<file path="src/rtl/seg_frame_capture.sv">
// Loop-back monitor for a multiplexed four-digit seven-segment bus: waits for each digit dwell
// to settle, decodes the glyph and publishes a coherent frame once all four digits are seen.
module seg_frame_capture #(
  parameter int unsigned SETTLE  = 16,
  parameter int unsigned TIMEOUT = 100000
) (
  input  logic       clk,
  input  logic       reset_n,
  input  logic [3:0] an,
  input  logic [6:0] out_seg,
  input  logic       dp,
  output logic [3:0] dig3,
  output logic [3:0] dig2,
  output logic [3:0] dig1,
  output logic [3:0] dig0,
  output logic [3:0] dig_err,
  output logic [3:0] dp_out,
  output logic       frame_stb,
  output logic       stale
);

  localparam int unsigned CntW  = $clog2(SETTLE + 1);
  localparam int unsigned IdleW = $clog2(TIMEOUT + 1);
  localparam logic [CntW-1:0]  SettleMax = CntW'(SETTLE);
  localparam logic [CntW-1:0]  SettleM1  = CntW'(SETTLE - 1);
  localparam logic [IdleW-1:0] IdleMax   = IdleW'(TIMEOUT);

  logic [3:0]       s_an_q, s_an_d;
  logic [6:0]       s_seg_q, s_seg_d;
  logic             s_dp_q, s_dp_d;
  logic [CntW-1:0]  cnt_q, cnt_d;
  logic [IdleW-1:0] idle_q, idle_d;
  logic [3:0]       seen_q, seen_d;
  logic [3:0][3:0]  shadow_q, shadow_d;
  logic [3:0]       err_sh_q, err_sh_d;
  logic [3:0]       dp_sh_q, dp_sh_d;
  logic [3:0][3:0]  dig_q, dig_d;
  logic [3:0]       dig_err_q, dig_err_d;
  logic [3:0]       dp_out_q, dp_out_d;
  logic             frame_stb_q, frame_stb_d;

  logic       sel_valid, changed, capture, publish;
  logic [3:0] sel_oh;
  logic [4:0] dec;

  // Returns {illegal, value}; anything outside the sixteen glyphs decodes to 0 with the flag set.
  function automatic logic [4:0] decode(input logic [6:0] seg);
    logic [4:0] r;
    case (seg)
      7'h40:   r = 5'h00;
      7'h79:   r = 5'h01;
      7'h24:   r = 5'h02;
      7'h30:   r = 5'h03;
      7'h19:   r = 5'h04;
      7'h12:   r = 5'h05;
      7'h02:   r = 5'h06;
      7'h78:   r = 5'h07;
      7'h00:   r = 5'h08;
      7'h10:   r = 5'h09;
      7'h08:   r = 5'h0a;
      7'h03:   r = 5'h0b;
      7'h46:   r = 5'h0c;
      7'h21:   r = 5'h0d;
      7'h06:   r = 5'h0e;
      7'h0e:   r = 5'h0f;
      default: r = 5'h10;
    endcase
    return r;
  endfunction

  always_comb begin
    s_an_d    = an;
    s_seg_d   = out_seg;
    s_dp_d    = dp;
    sel_valid = $onehot(~an);
    changed   = {an, out_seg, dp} != {s_an_q, s_seg_q, s_dp_q};
    if (changed || !sel_valid) begin
      cnt_d = '0;
    end else if (cnt_q != SettleMax) begin
      cnt_d = cnt_q + 1'b1;
    end else begin
      cnt_d = cnt_q;
    end
    // Only the SETTLE-1 -> SETTLE step captures, so a long dwell is taken once.
    capture = !changed && sel_valid && (cnt_q == SettleM1);
    sel_oh  = ~s_an_q;
    dec     = decode(s_seg_q);
  end

  always_comb begin
    shadow_d    = shadow_q;
    err_sh_d    = err_sh_q;
    dp_sh_d     = dp_sh_q;
    seen_d      = seen_q;
    publish     = 1'b0;
    if (capture) begin
      for (int i = 0; i < 4; i++) begin
        if (sel_oh[i]) begin
          shadow_d[i] = dec[3:0];
          err_sh_d[i] = dec[4];
          dp_sh_d[i]  = ~s_dp_q;
        end
      end
      seen_d = seen_q | sel_oh;
      if (seen_d == 4'hf) begin
        publish = 1'b1;
        seen_d  = '0;
      end
    end
    dig_d       = publish ? shadow_d : dig_q;
    dig_err_d   = publish ? err_sh_d : dig_err_q;
    dp_out_d    = publish ? dp_sh_d : dp_out_q;
    frame_stb_d = publish;
    if (capture) begin
      idle_d = '0;
    end else if (idle_q != IdleMax) begin
      idle_d = idle_q + 1'b1;
    end else begin
      idle_d = idle_q;
    end
  end

  always_ff @(posedge clk or negedge reset_n) begin
    if (!reset_n) begin
      s_an_q      <= '1;
      s_seg_q     <= '0;
      s_dp_q      <= 1'b0;
      cnt_q       <= '0;
      idle_q      <= '0;
      seen_q      <= '0;
      shadow_q    <= '0;
      err_sh_q    <= '0;
      dp_sh_q     <= '0;
      dig_q       <= '0;
      dig_err_q   <= '0;
      dp_out_q    <= '0;
      frame_stb_q <= 1'b0;
    end else begin
      s_an_q      <= s_an_d;
      s_seg_q     <= s_seg_d;
      s_dp_q      <= s_dp_d;
      cnt_q       <= cnt_d;
      idle_q      <= idle_d;
      seen_q      <= seen_d;
      shadow_q    <= shadow_d;
      err_sh_q    <= err_sh_d;
      dp_sh_q     <= dp_sh_d;
      dig_q       <= dig_d;
      dig_err_q   <= dig_err_d;
      dp_out_q    <= dp_out_d;
      frame_stb_q <= frame_stb_d;
    end
  end

  assign dig3      = dig_q[3];
  assign dig2      = dig_q[2];
  assign dig1      = dig_q[1];
  assign dig0      = dig_q[0];
  assign dig_err   = dig_err_q;
  assign dp_out    = dp_out_q;
  assign frame_stb = frame_stb_q;
  assign stale     = (idle_q == IdleMax);

endmodule

</file>
<file path="config.mk">
export PLATFORM = ihp-sg13g2
export DESIGN_NAME = seg_frame_capture
export DESIGN_NICKNAME = d
export VERILOG_FILES = /design/src/rtl/seg_frame_capture.sv
export SDC_FILE = /design/constraint.sdc
export NUM_CORES = 1
export LEC_CHECK = 0
export ABC_CLOCK_PERIOD_IN_PS = 1700
export BUFFER_PORTS_ARGS = -buffer_cell sg13g2_buf_2
export CELL_PAD_IN_SITES_DETAIL_PLACEMENT = 1
export CELL_PAD_IN_SITES_GLOBAL_PLACEMENT = 1
export CORE_UTILIZATION = 45
export CTS_BUF_LIST = sg13g2_buf_8
export CTS_CLUSTER_DIAMETER = 50
export DETAILED_ROUTE_END_ITERATION = 10
export GPL_ROUTABILITY_DRIVEN = 0
export MAX_ROUTING_LAYER = Metal4
export PLACE_DENSITY = 0.79
export SYNTH_ARGS = -nofsm -noshare
export SYNTH_HDL_FRONTEND = slang
export SYNTH_SLANG_ARGS = --single-unit
</file>
<file path="constraint.sdc">
create_clock -name clk -period 1.7 [get_ports clk]
set_input_delay 0.34 -clock clk [delete_from_list [all_inputs] [get_ports clk]]
set_output_delay 0.34 -clock clk [all_outputs]
set_load 0.01 [all_outputs]
</file>
## After elaboration in Yosys (flattened, before gate mapping)

Index checks and enable logic that the tools add are counted.

- Add/subtract/negate cells: 5
- $mul: 0
- Div/mod/pow operators: 0
- $lt $le $gt $ge: 0
- Equality and inequality tests: 22
- Shifts and indexed selects: 0
- Mux-type cells: 23
- Bitwise gates (word level): 4
- Reduce and logical (&&, ||, !) cells: 8

Operators with widths:

| kind | number |
|---|---|
| $pmux 5 s16 | 1 |
| $mux 17 | 2 |
| $eq 7x7->1 const B | 4 |
| $mux 4 | 7 |
| $eq 7x5->1 const B | 3 |
| $eq 7x6->1 const B | 3 |
| $add 17x1->17 const B | 1 |
| $eq 17x17->1 const B | 1 |
| $ne 17x17->1 const B | 1 |
| $mux 16 | 1 |
| $eq 7x2->1 const B | 2 |
| $eq 7x4->1 const B | 2 |
| $ne 12x12->1 | 1 |
| $mux 1 | 10 |
| $mux 5 | 2 |
| $not 4->4 | 2 |
| $eq 7x3->1 const B | 1 |
| $logic_not 7->1 | 1 |
| $add 5x1->5 const B | 1 |
| $eq 5x4->1 const B | 1 |
| $ne 5x5->1 const B | 1 |
| $add 1x1->2 | 2 |
| $eq 4x4->1 const B | 1 |
| $or 4x4->4 | 1 |
| 7 further kinds | 10 |

- Register bits after elaboration: 87
- Latch bits: 0
- Bits in writable memories: 0
- Memory bits (read-only): 0
- Logic and storage cells: 81
- Memories: 0

## Longest topological paths before layout

Gate-level depths: netlist (run 1).

- Word-level depth: 7
- Gate-level depth with buffers: 11

## Worst setup path after synthesis (run 1)

No wires, ideal clock.

- Kind: input to register
- From: input port out_seg[5]
- To: register dig_q, in the netlist dig0[1]
- Library setup time: 122 ps
- Arrival time: 1,460 ps
- Path slack: 118 ps
- Stages: 10
- Cell sequence: xor2_1 > nor4_1 > and4_1 > buf_8 > and3_1 > buf_8 > and2_1 > buf_8 > buf_16 > mux2_1

- Longest elaborated chain between the ends: 5
- Elaborated cells between the ends (all ways): 6

RTL lines:

| what | line | source |
|---|---|---|
| start, declared | 10 | `input logic [6:0] out_seg,` |
| $ne 12x12->1 * | 76 | `changed = {an, out_seg, dp} != {s_an_q, s_seg_q, s_dp_q};` |
| $logic_not 1->1 * | 85 | `capture = !changed && sel_valid && (cnt_q == SettleM1);` |
| $logic_and 1x1->1 * (2 in series) | 85 |  |
| $mux 16 or $mux 1 (tied branches) | 96 | `if (capture) begin` |
| end signal, assigned | 148 | `dig_q <= dig_d;` |
| end, declared | 37 | `logic [3:0][3:0] dig_q, dig_d;` |

Mark *: on every way between the ends. The rest lies on a longest branch, timed or not.
A chain may end at the register's enable or synchronous reset.

## Worst setup path after layout (run 1)

- From: register s_seg_q[6]
- To: register dig_q, in the netlist dig3[3]

- Longest elaborated chain between the ends: 5
- Elaborated cells between the ends (all ways): 24

RTL lines:

| what | line | source |
|---|---|---|
| start, declared | 29 | `logic [6:0] s_seg_q, s_seg_d;` |
| start signal, assigned | 140 | `s_seg_q <= s_seg_d;` |
| parallel branches: the longest is 5 deep, another holds $pmux 5 s16 | n/a |  |

Several ways; the timed one is not identified.

==> summary.md, run 1 <==
| Metric | Value |
|---|---|
| Clock transition at the registers of the reported paths | `0.03 ns` |
| Area of combinational cells with multiple inputs | `2611 sq um` |
| Int Pwr | `0.003498 W` |
| Critical path startpoint category | `flop` |
| Unrepaired setup endpoints after global routing | `false` |
| Portion of total power attributed to sequential cells | `66.4%` |
| Skew-Pair Late Insertion Delay | `0.23 ns` |
| Total of fill cells in the finished design | `1018` |
| Postcts setup bufs | `0` |
| Fraction of layout cells with a size suffix above 1 | `15.57%` |
| Maximum count of clock buffers along a single path | `2` |
| Final setup violation count | `0` |
| Final hold violation count | `0` |
| Via count of the first global-routing pass | `3066` |
| Clock tree from TritonCTS | `done` |
| Power per standard cell area | `497.6 nW/um^2` |
| Top achievable clock speed | `646.2 MHz` |
| Initial antenna violation count | `0` |
| Mean instance size in the synthesized netlist | `19.73 sq um` |
| GRT Overall Usage | `9.241%` |
| Kind of critical path | `reg2reg` |
| Largest fanout on the critical path | `7` |
| Wirelength, routed | `12280 um` |
| Net Switching | `0.0006026 W` |
| Max_cap viols | `0` |
| DR vias/cell | `6.070` |
| Number of I/O pins | `40` |
| Number of synthesized register bits | `87` |
| Number of design rule violations left after detail routing | `0` |
| Cell area after synthesis | `7321 sq um` |
| Root Buffer | `buf_8` |
| Run status | `complete, but fails checks` |
| Logic pwr share | `2.8%` |
| Portion of the clock cycle consumed by the worst path in the final layout | `91.02%` |
| Pin count of the biggest net entering global routing | `17` |
| Well-tap cell count | `0` |
| Instance area at placement | `7775 sq um` |
| Compound-cell area share of the yosys netlist | `4.062%` |
| Synth warnings | `1` |
| First-pass GRT wire length | `19970 um` |
| Path type of the worst min-delay path | `in2reg` |
| Switching power share of the total | `14.69%` |
| Effective utilization at floorplan | `46.14%` |
| Area Growth Syn to Fin | `12.56%` |
| Number of buffers inserted during clock tree synthesis | `17` |
| Register area | `4262 sq um` |
| Leakage power figure | `482.6 nW` |
| Combinational family with the most area after synthesis | `simple AND/OR/NAND/NOR gates` |
| Antenna diode count | `0` |
| Final standard cell area without fillers | `8241 sq um` |
| Maximum clock skew at final layout | `0.003092 ns` |
| Total number of vias | `2768` |
| H-tree depth | `4` |
| Total Power Consumption | `0.004101 W` |
| Number of max-fanout violations in the final report | `1` |
| HPWL after DPL | `9247 um` |
| Leading cell type in the layout, fill and taps excluded | `dfrbpq_1` |
| Violations in the final reports | `max-fanout violations` |
| Crit path time final | `1.547 ns` |
| First drt pass iteration count | `4` |
| Nets@finish | `463` |
| Number of placement rows | `33` |
| Violation count after the first detailed-routing iteration | `130` |
| Arrival time at the worst endpoint | `1.66 ns` |
| Post-layout util | `51.94%` |
| Post-synthesis share of cell area spent on and, or, nand and nor gates | `15.51%` |
| Post-Syn Instances | `371` |
| Actual slew at the worst max-slew pin | `0.3310 ns` |
| Final max-slew violation count | `0` |
| Max rail drop VDD | `3.090 mV` |
| Hold buffer count at cts | `0` |
| Mux share of post-synthesis cell area | `8.922%` |
| Relative max-transition margin | `86.80%` |
| Synth unique cells | `29` |
| Critical path data required time | `1.81 ns` |
| Clock net sink count | `87` |
| Vert. Die Dim | `162.6 um` |
| Congestion Overflow GR | `0` |
| Xor/xnor share of the synthesized area | `6.939%` |
| Count of port buffers added during placement | `39` |
| Die span in x | `162.6 um` |
| Number of nets produced by synthesis | `385` |
| Proportion of synthesized chip area in sequential cells | `58.22%` |
| Final ANT Viol Nets | `0` |
| Wire length per cell after detailed routing | `26.93 um` |
| Commonest cells after routing, fill and taps aside | `dfrbpq_1 (87), inv_1 (47), buf_2 (43)` |
| Die Footprint | `26420 sq um` |
| Endpoint type of the worst setup path | `flop` |
| Share of total power in the clock network | `30.8%` |
| Placeable core region | `15870 sq um` |
## critical path: stages (launching register included)
cell and delay (ns):
dfrbpq_1 0.26, xor2_1 0.12, nor4_2 0.17, and4_2 0.28, and3_1 0.16, and2_1 0.15
buf_2 0.13, mux2_1 0.16
## final cells by class
cell class,count,area share (%)
Clock buffer,17,4.866
Clock inverter,9,0.5945
Inverter,38,2.510
Multi-Input combinational cell,226,31.68
Sequential cell,87,51.72
Timing Repair Buffer,79,8.631
## through the flow
step | cells | worst slack, ns | hold slack (ns) | TNS, ns
after floorplan | 371 | 0.1180 | 0.2657 | 0
after global placement | 430 | -0.02743 | 0.2726 | -0.1780
after detailed placement | 430 | -0.07343 | 0.2750 | -1.156
after CTS | 456 | 0.04613 | 0.1973 | 0
after global routing | 456 | 0.01918 | 0.1868 | 0
final | 456 | 0.1526 | 0.2076 | 0
## path summary, 6_finish.rpt
check | startpoint | to | slack [ns] | depth (start not counted)
max in group asynchronous | reset_n | dp_sh_q[0]$_DFF_PN0_ | 0.86 | 3
min in group asynchronous | reset_n | shadow_q[9]$_DFF_PN0_ | 0.37 | 1
hold / removal | out_seg[6] | s_seg_q[6]$_DFF_PN0_ | 0.21 | 1
hold reg to reg | dp_out[2]$_DFFE_PN0P_ | dp_out[2]$_DFFE_PN0P_ | 0.28 | 2
setup reg to reg | s_seg_q[6]$_DFF_PN0_ | dig3[3]$_DFFE_PN0P_ | 0.15 | 7
setup / recovery | s_seg_q[6]$_DFF_PN0_ | dig3[3]$_DFFE_PN0P_ | 0.15 | 7
## kinds of logic (layout without fill, tap and decap cells)
family	Yosys count	in the layout
AO/OA/AOI/OAI	31	31
XOR/XNOR	35	35
buffers and inverters	58	143
flip-flops	87	87
multiplexers	36	36
AND/OR/NAND/NOR	124	124
## power groups by stage
stage | Clock [W] | Sequential (W) | Combinational [W]
2_1_floorplan | 0 | 0.00274 | 0.0000584
3_3_place_gp | 0 | 0.00275 | 0.000112
3_5_place_dp | 0 | 0.00275 | 0.000116
4_1_cts | 0.00128 | 0.00272 | 0.000116
5_1_grt | 0.00136 | 0.00272 | 0.000130
6_report | 0.00126 | 0.00272 | 0.000117
## sequential cells by signal (all words and copies together) (netlist names), 5 cells and up
name      flops
cnt_q         5
idle_q       17
s_seg_q       7
shadow_q     16
## what timing repair did
item	4_1_cts	5_1_grt
endpoints found under the hold margin	0	0
setup endpoints to repair	0	35
gates resized for setup	0	3
## cells in the mapped netlist (all sizes together)
library cell  count  share of area (%)
a21o              1               0.17
a21oi            13                1.6
a221oi            1               0.20
a22oi             4               0.59
and2              8               0.99
and3              2               0.35
and4              4               0.79
buf              20                3.5
dfrbpq           87                 58
inv              38                2.8
mux2             36                8.9
nand2            17                1.7
nand2b            3               0.37
nand3            14                1.7
nand4            10                1.5
nor2             33                3.3
nor2b             7               0.87
nor3              6               0.74
nor4             11                1.8
o21ai            12                1.5
or2               4               0.50
or3               2               0.35
or4               3               0.59
xnor2            14                2.8
xor2             21                4.2
## routing by layer
| layer | vias up | track usage (%) | routed length [um] |
|---|---|---|---|
| Metal4 | 0 | 0 | 88 |
| Metal5 | - | - | 0 |
| Metal1 | 1467 | - | - |
| Metal2 | 1284 | 17.45 | 6854 |
| Metal3 | 17 | 10.03 | 5337 |
(Power assumes the default switching activity.)
==> inputs of run 2 (changes only) <==
BUFFER_PORTS_ARGS = not set   (was -buffer_cell sg13g2_buf_2)
CORE_UTILIZATION = 47   (was 45)
DONT_BUFFER_PORTS = 1   (was not set)
==> run 2 against run 1 <==
The run still ends with max-fanout violations unresolved. Register-to-register slack is essentially flat. Sequential power hardly changed. Hold slack lost 0.070 ns. Count of clock-buffer cells in the layout did not move. Global-route usage shrank 0.16 points. Non-clock buffer count down 55. Routed wire length fell by 2.6%. First-iteration DRC count fell by 20%. Maximum frequency rose by 0.17%. Sequential share of layout area increased by 3.2 points. Critical path type unchanged.
==> summary.md, run 2 (synthesis results as in run 1) <==
| Metric | Value |
|---|---|
| Actual slew at the worst max-slew pin | `0.3275 ns (-0.003463 ns)` |
| Switching power share of the total | `14.34% (-0.36 points)` |
| Vert. Die Dim | `159.8 um (-1.7%)` |
| Arrival time at the worst endpoint | `1.65 ns (about the same)` |
| Effective utilization at floorplan | `48.68% (+2.5 points)` |
| Portion of the clock cycle consumed by the worst path in the final layout | `90.87% (-0.15 points)` |
| Maximum count of clock buffers along a single path | `2 (unchanged)` |
| Power per standard cell area | `524.9 nW/um^2 (+5.5%)` |
| Portion of total power attributed to sequential cells | `66.9% (+0.5 points)` |
| Leakage power figure | `460.7 nW (-4.5%)` |
| Die Footprint | `25540 sq um (-3.3%)` |
| Root Buffer | `buf_8` |
| Number of placement rows | `32 (-3.0%)` |
| Commonest cells after routing, fill and taps aside | `dfrbpq_1 (87), inv_1 (47), mux2_1 (36)` |
| Net Switching | `0.0005835 W (-3.2%)` |
| Via count of the first global-routing pass | `2843 (-7.3%)` |
| Flip-flop count of the largest register, all copies and words added | `17 (unchanged)` |
| Registers with the most flip-flops | `idle_q (17), shadow_q (16), s_seg_q (7)` |
| Violation count after the first detailed-routing iteration | `104 (-20%)` |
| Largest fanout on the critical path | `7 (unchanged)` |
| H-tree depth | `4 (unchanged)` |
| Nets@finish | `408 (-12%)` |
| Placed Cells incl. Taps | `375 (-13%)` |
| Area Growth Syn to Fin | `5.923%` |
| Path type of the worst min-delay path | `in2reg` |
| Initial antenna violation count | `0 (unchanged)` |
| Endpoint type of the worst setup path | `flop` |
| Run status | `complete, but fails checks` |
| Largest register by flop count | `idle_q` |
| DR vias/cell | `6.621 (+9.1%)` |
| Wire length per cell after detailed routing | `29.81 um (+11%)` |
| Kind of critical path | `reg2reg` |
| Setup_tns | `0 ns (unchanged)` |
| First-pass GRT wire length | `19050 um (-4.6%)` |
| Max rail drop VDD | `5.037 mV (+63%)` |
| Count of port buffers added during placement | `0 (-100%)` |
| Final max-slew violation count | `0 (unchanged)` |
| Unrepaired setup endpoints after global routing | `false` |
| Wirelength, routed | `11960 um (-2.6%)` |
| Critical path startpoint category | `flop` |
| Instance area at placement | `7292 sq um (-6.2%)` |
| Int Pwr | `0.003486 W (-0.34%)` |
| Count of placed standard cells in the final layout, fillers left out | `401 (-12%)` |
| Final standard cell area without fillers | `7755 sq um (-5.9%)` |
| Clock tree from TritonCTS | `done` |
| Number of max-fanout violations in the final report | `1 (unchanged)` |
| Total number of vias | `2655 (-4.1%)` |
| PnR worst setup slack | `0.1552 ns (+0.002566 ns)` |
| Congestion Overflow GR | `0 (unchanged)` |
| Pin count of the biggest net entering global routing | `88 (+71)` |
| Clock transition at the registers of the reported paths | `0.03 ns (about the same)` |
| Max_cap viols | `0 (unchanged)` |
| Relative max-transition margin | `86.94% (+0.14 points)` |
| Fraction of layout cells with a size suffix above 1 | `6.983% (-8.6 points)` |
| Final ANT Viol Nets | `0 (unchanged)` |
| HPWL after DPL | `8514 um (-7.9%)` |
| Number of I/O pins | `40 (unchanged)` |
| Violations in the final reports | `max-fanout violations` |
| Crit path time final | `1.545 ns (-0.002566 ns)` |
| First drt pass iteration count | `4 (unchanged)` |
| Final hold violation count | `0 (unchanged)` |
| Leading cell type in the layout, fill and taps excluded | `dfrbpq_1` |
| Critical path data required time | `1.81 ns (about the same)` |
| Top achievable clock speed | `647.3 MHz (+0.17%)` |
| Minimum hold slack | `0.1379 ns (-0.06968 ns)` |
| Final setup violation count | `0 (unchanged)` |
| Antenna diode count | `0 (unchanged)` |
| Skew-Pair Late Insertion Delay | `0.23 ns (about the same)` |
| Die span in x | `159.8 um (-1.7%)` |
| Number of design rule violations left after detail routing | `0 (unchanged)` |
| Well-tap cell count | `0 (unchanged)` |
| Number of buffers inserted during clock tree synthesis | `17 (unchanged)` |
| Clock net sink count | `87 (unchanged)` |
| GRT Overall Usage | `9.082% (-0.16 points)` |
| Maximum clock skew at final layout | `0.006372 ns (+0.003280 ns)` |
| Share of total power in the clock network | `31.4% (+0.6 points)` |
| Placeable core region | `15040 sq um (-5.2%)` |
| Worst Setup Slack post-DPL | `-0.01340 ns (+0.06004 ns)` |
| Logic pwr share | `1.7% (-1.1 points)` |
[run 2: changes by cell type in the layout (fill, tap and decap cells not counted)]
| cell | delta |
|---|---|
| buf_2 | -39 |
| buf_1 | -13 |
| buf_4 | -4 |
| buf_8 | +1 |
| nor2_1 | +1 |
| nor2_2 | -1 |
[run 2: layout make-up]
class	count	area [sq um]
Clock buffer	17	401.0
Multi-Input combinational cell	226	2607
Clock inverter	9	48.99
Fill cell	952	7283
Timing Repair Buffer	24	228.6
Inverter	38	206.8
Sequential cell	87	4262
[run 2: critical path, cell delays in order, from the launching register on]
cell and delay, ns:
dfrbpq_1 0.19, buf_1 0.15, buf_1 0.18, or2_1 0.15, nor4_1 0.06, a21o_1 0.14
or4_1 0.30, mux2_1 0.17, a21oi_1 0.07
[run 2: per-stage QoR]
stage,util (%),power (W)
6_report,51.57,0.004070
4_1_cts,51.48,0.004091
3_5_place_dp,48.49,0.002816
2_1_floorplan,-,0.002802
3_3_place_gp,48.49,0.002812
5_1_grt,51.57,0.004177
[run 2: what timing repair did]
action	4_1_cts	5_1_grt
endpoints found under the setup margin	0	36
setup buffers	0	0
hold buffers	0	0
resized for setup	0	2
[run 2: power groups by stage]
stage	combinational (W)	sequential, W	clock [W]
floorplan	0.0000584	0.00274	0
global placement	0.0000663	0.00275	0
global route	0.0000792	0.00272	0.00138
finish	0.0000707	0.00272	0.00128
CTS	0.0000699	0.00272	0.00130
detailed placement	0.0000694	0.00275	0
[run 2: metal layers]
| layer | vias to the layer above | track usage (%) | routed length, um |
|---|---|---|---|
| Metal5 | - | - | 0 |
| Metal4 | 0 | 0.1598 | 222 |
| Metal3 | 45 | 10.23 | 5295 |
| Metal2 | 1247 | 16.49 | 6438 |
| Metal1 | 1363 | - | - |
[run 2: worst paths after layout]
kind / start / to / slack, ns / cells after the start
min: out_seg[2] / s_seg_q[2]$_DFF_PN0_ / 0.14 / 0
min in group asynchronous: reset_n / idle_q[9]$_DFFE_PN0P_ / 0.23 / 0
max: s_seg_q[3]$_DFF_PN0_ / dig_err[3]$_DFFE_PN0P_ / 0.16 / 8
max reg2reg: s_seg_q[3]$_DFF_PN0_ / dig_err[3]$_DFFE_PN0P_ / 0.16 / 8
min reg2reg: seen_q[3]$_DFFE_PN0P_ / seen_q[3]$_DFFE_PN0P_ / 0.29 / 2
max in group asynchronous: reset_n / shadow_q[10]$_DFF_PN0_ / 1.42 / 0
==> inputs of run 3 (changes only) <==
RECOVER_POWER = 100   (was not set)
==> run 3 against run 2 <==
The run still ends with max-fanout violations unresolved. Flip-flop and latch count unchanged. Combinational power decreased by 1%. Global-route usage is the same. Routed wire length is essentially flat. Design area decreased by 0.14%. Sequential share of layout area rose by 0.077 points. Clock skew unchanged. Die area stayed put. Clock power barely moved. Cell count unchanged. Maximum frequency is essentially flat. Critical path depth unchanged. Critical path type unchanged. Critical endpoint unchanged. Largest cell class unchanged. Highest routed layer unchanged.
==> summary.md, run 3 (synthesis results as in run 1) <==
| Metric | Value |
|---|---|
| Run status | `complete, but fails checks` |
| Violations in the final reports | `max-fanout violations` |
| Final setup violation count | `0 (unchanged)` |
| Busiest metal layer after global routing | `Metal2` |
| Largest fanout on the critical path | `7 (unchanged)` |
| Endpoint type of the worst setup path | `flop` |
| Kind of critical path | `reg2reg` |
| Metal3 global-route usage | `10.23% (unchanged)` |
| Maximum clock skew at final layout | `0.006372 ns (unchanged)` |
| Critical path startpoint category | `flop` |
| Relative max-transition margin | `86.86% (about the same)` |
| Nets@finish | `408 (unchanged)` |
| Maximum count of clock buffers along a single path | `2 (unchanged)` |
| DR vias/cell | `6.613 (-0.11%)` |
| Max_cap viols | `0 (unchanged)` |
| Leakage power figure | `461.4 nW (+0.15%)` |
| Effective utilization at floorplan | `48.68% (unchanged)` |
| Well-tap cell count | `0 (unchanged)` |
| Area Growth Syn to Fin | `5.774%` |
| Total number of vias | `2652 (-0.11%)` |
| Violation count after the first detailed-routing iteration | `104 (unchanged)` |
| First-pass GRT wire length | `19050 um (unchanged)` |
| Fraction of layout cells with a size suffix above 1 | `6.733% (-0.25 points)` |
| Actual slew at the worst max-slew pin | `0.3294 ns (+0.001881 ns)` |
| Final standard cell area without fillers | `7744 sq um (-0.14%)` |
| Congestion Overflow GR | `0 (unchanged)` |
| Registers with the most flip-flops | `idle_q (17), shadow_q (16), s_seg_q (7)` |
| Leading cell type in the layout, fill and taps excluded | `dfrbpq_1` |
| Wirelength, routed | `11960 um (about the same)` |
| Count of port buffers added during placement | `0 (unchanged)` |
| GRT Overall Usage | `9.082% (unchanged)` |
| Final max-slew violation count | `0 (unchanged)` |
| Instance area at placement | `7292 sq um (unchanged)` |
| H-tree depth | `4 (unchanged)` |
| Worst path max stage delay | `0.30 ns (about the same)` |
| Critical path data required time | `1.81 ns (about the same)` |
| Number of buffers inserted during clock tree synthesis | `17 (unchanged)` |
| Crit path time final | `1.545 ns (-0.0003190 ns)` |
| Depth of the worst hold-timing path | `0 (unchanged)` |
| Top achievable clock speed | `647.4 MHz (about the same)` |
| Pin count of the biggest net entering global routing | `88 (unchanged)` |
| Largest register by flop count | `idle_q` |
| Arrival time at the worst endpoint | `1.65 ns (about the same)` |
| Total Power Consumption | `0.004069 W (about the same)` |
| HPWL after DPL | `8514 um (unchanged)` |
| Number of placement rows | `32 (unchanged)` |
| Slowest-stage cell, CP | `or4_1` |
| Number of I/O pins | `40 (unchanged)` |
| Placeable core region | `15040 sq um (unchanged)` |
| Root Buffer | `buf_8` |
| Portion of the clock cycle consumed by the worst path in the final layout | `90.85% (about the same)` |
| Clock tree from TritonCTS | `done` |
| Number of cells on the critical path | `8 (unchanged)` |
| Cell count of the worst reg-to-reg path | `8 (unchanged)` |
| Number of max-fanout violations in the final report | `1 (unchanged)` |
| Metal2 capacity usage during global routing | `16.49% (unchanged)` |
| First drt pass iteration count | `4 (unchanged)` |
| Crit-path most repeated cell | `buf_1` |
| Initial antenna violation count | `0 (unchanged)` |
| Total of fill cells in the finished design | `952 (unchanged)` |
| Wire length per cell after detailed routing | `29.82 um (about the same)` |
| Crit path buffers/inverters | `2 (unchanged)` |
| Die Footprint | `25540 sq um (unchanged)` |
| Antenna diode count | `0 (unchanged)` |
| Postcts setup bufs | `0 (unchanged)` |
| Die span in x | `159.8 um (unchanged)` |
| Skew-Pair Late Insertion Delay | `0.23 ns (about the same)` |
| Max rail drop VDD | `5.037 mV (unchanged)` |
| Area of combinational cells with multiple inputs | `2596 sq um (-0.42%)` |
| Unrepaired setup endpoints after global routing | `false` |
| Clock net sink count | `87 (unchanged)` |
| Power per standard cell area | `525.5 nW/um^2 (+0.12%)` |
| Final ANT Viol Nets | `0 (unchanged)` |
| Flip-flop count of the largest register, all copies and words added | `17 (unchanged)` |
| Via count of the first global-routing pass | `2843 (unchanged)` |
| Path type of the worst min-delay path | `in2reg` |
| Kind of cell with the highest combined delay on the critical path | `simple AND/OR/NAND/NOR gates` |
| Number of design rule violations left after detail routing | `0 (unchanged)` |
| Final hold violation count | `0 (unchanged)` |
| Vert. Die Dim | `159.8 um (unchanged)` |
| Cells along the critical path | `buf_1 -> buf_1 -> or2_1 -> nor4_1 -> a21o_1 -> or4_1 -> mux2_1 -> a21oi_1` |
| Register area | `4262 sq um (unchanged)` |
| Clock transition at the registers of the reported paths | `0.03 ns (about the same)` |
| Commonest cells after routing, fill and taps aside | `dfrbpq_1 (87), inv_1 (47), mux2_1 (36)` |
| Metal4 GRT Util | `0.1598% (unchanged)` |
[run 3: changes by cell type in the layout (fill, tap and decap cells not counted)]
cell and delta:
nor4_1 +1, nor4_2 -1
[run 3: worst paths after layout]
| check | start | to | slack [ns] |
|---|---|---|---|
| worst max-delay path | s_seg_q[3]$_DFF_PN0_ | dig_err[3]$_DFFE_PN0P_ | 0.16 |
| worst min-delay path | out_seg[2] | s_seg_q[2]$_DFF_PN0_ | 0.14 |
| worst max register to register | s_seg_q[3]$_DFF_PN0_ | dig_err[3]$_DFFE_PN0P_ | 0.16 |
| worst min register to register | seen_q[3]$_DFFE_PN0P_ | seen_q[3]$_DFFE_PN0P_ | 0.29 |
| max in group asynchronous | reset_n | shadow_q[10]$_DFF_PN0_ | 1.42 |
| min in group asynchronous | reset_n | idle_q[9]$_DFFE_PN0P_ | 0.23 |
[run 3: cell type report]
type | instances | area share, %
Multi-Input combinational cell | 226 | 33.53
Inverter | 38 | 2.671
Sequential cell | 87 | 55.04
Clock buffer | 17 | 5.178
Clock inverter | 9 | 0.6326
Timing Repair Buffer | 24 | 2.952
[run 3: routing by layer]
| layer | part of all wire, % | wire [um] |
|---|---|---|
| Metal5 | 0 | 0 |
| Metal4 | 1.9 | 225 |
| Metal3 | 44 | 5294 |
| Metal2 | 54 | 6437 |
[run 3: power by group]
part           internal [W]  switching [W]
combinational     0.0000310      0.0000387
clock              0.000744       0.000533
sequential          0.00271      0.0000111
total               0.00349       0.000583
[run 3: what timing repair did]
item,CTS,global route
setup endpoints to repair,0,36
hold endpoints to repair,0,0
gates resized for setup,0,2
hold buffers,0,0
[run 3: metrics by stage]
step / worst slack, ns / util, % / cells / hold WS, ns / TNS [ns]
3_3_place_gp: 0.06038 / 48.49 / 375 / 0.2866 / 0
4_1_cts: 0.05033 / 51.48 / 401 / 0.1225 / 0
6_report: 0.1555 / 51.50 / 401 / 0.1379 / 0
2_1_floorplan: 0.1180 / - / 371 / 0.2657 / 0
5_1_grt: 0.01967 / 51.50 / 401 / 0.1050 / 0
3_5_place_dp: -0.01340 / 48.49 / 375 / 0.2883 / -0.02253
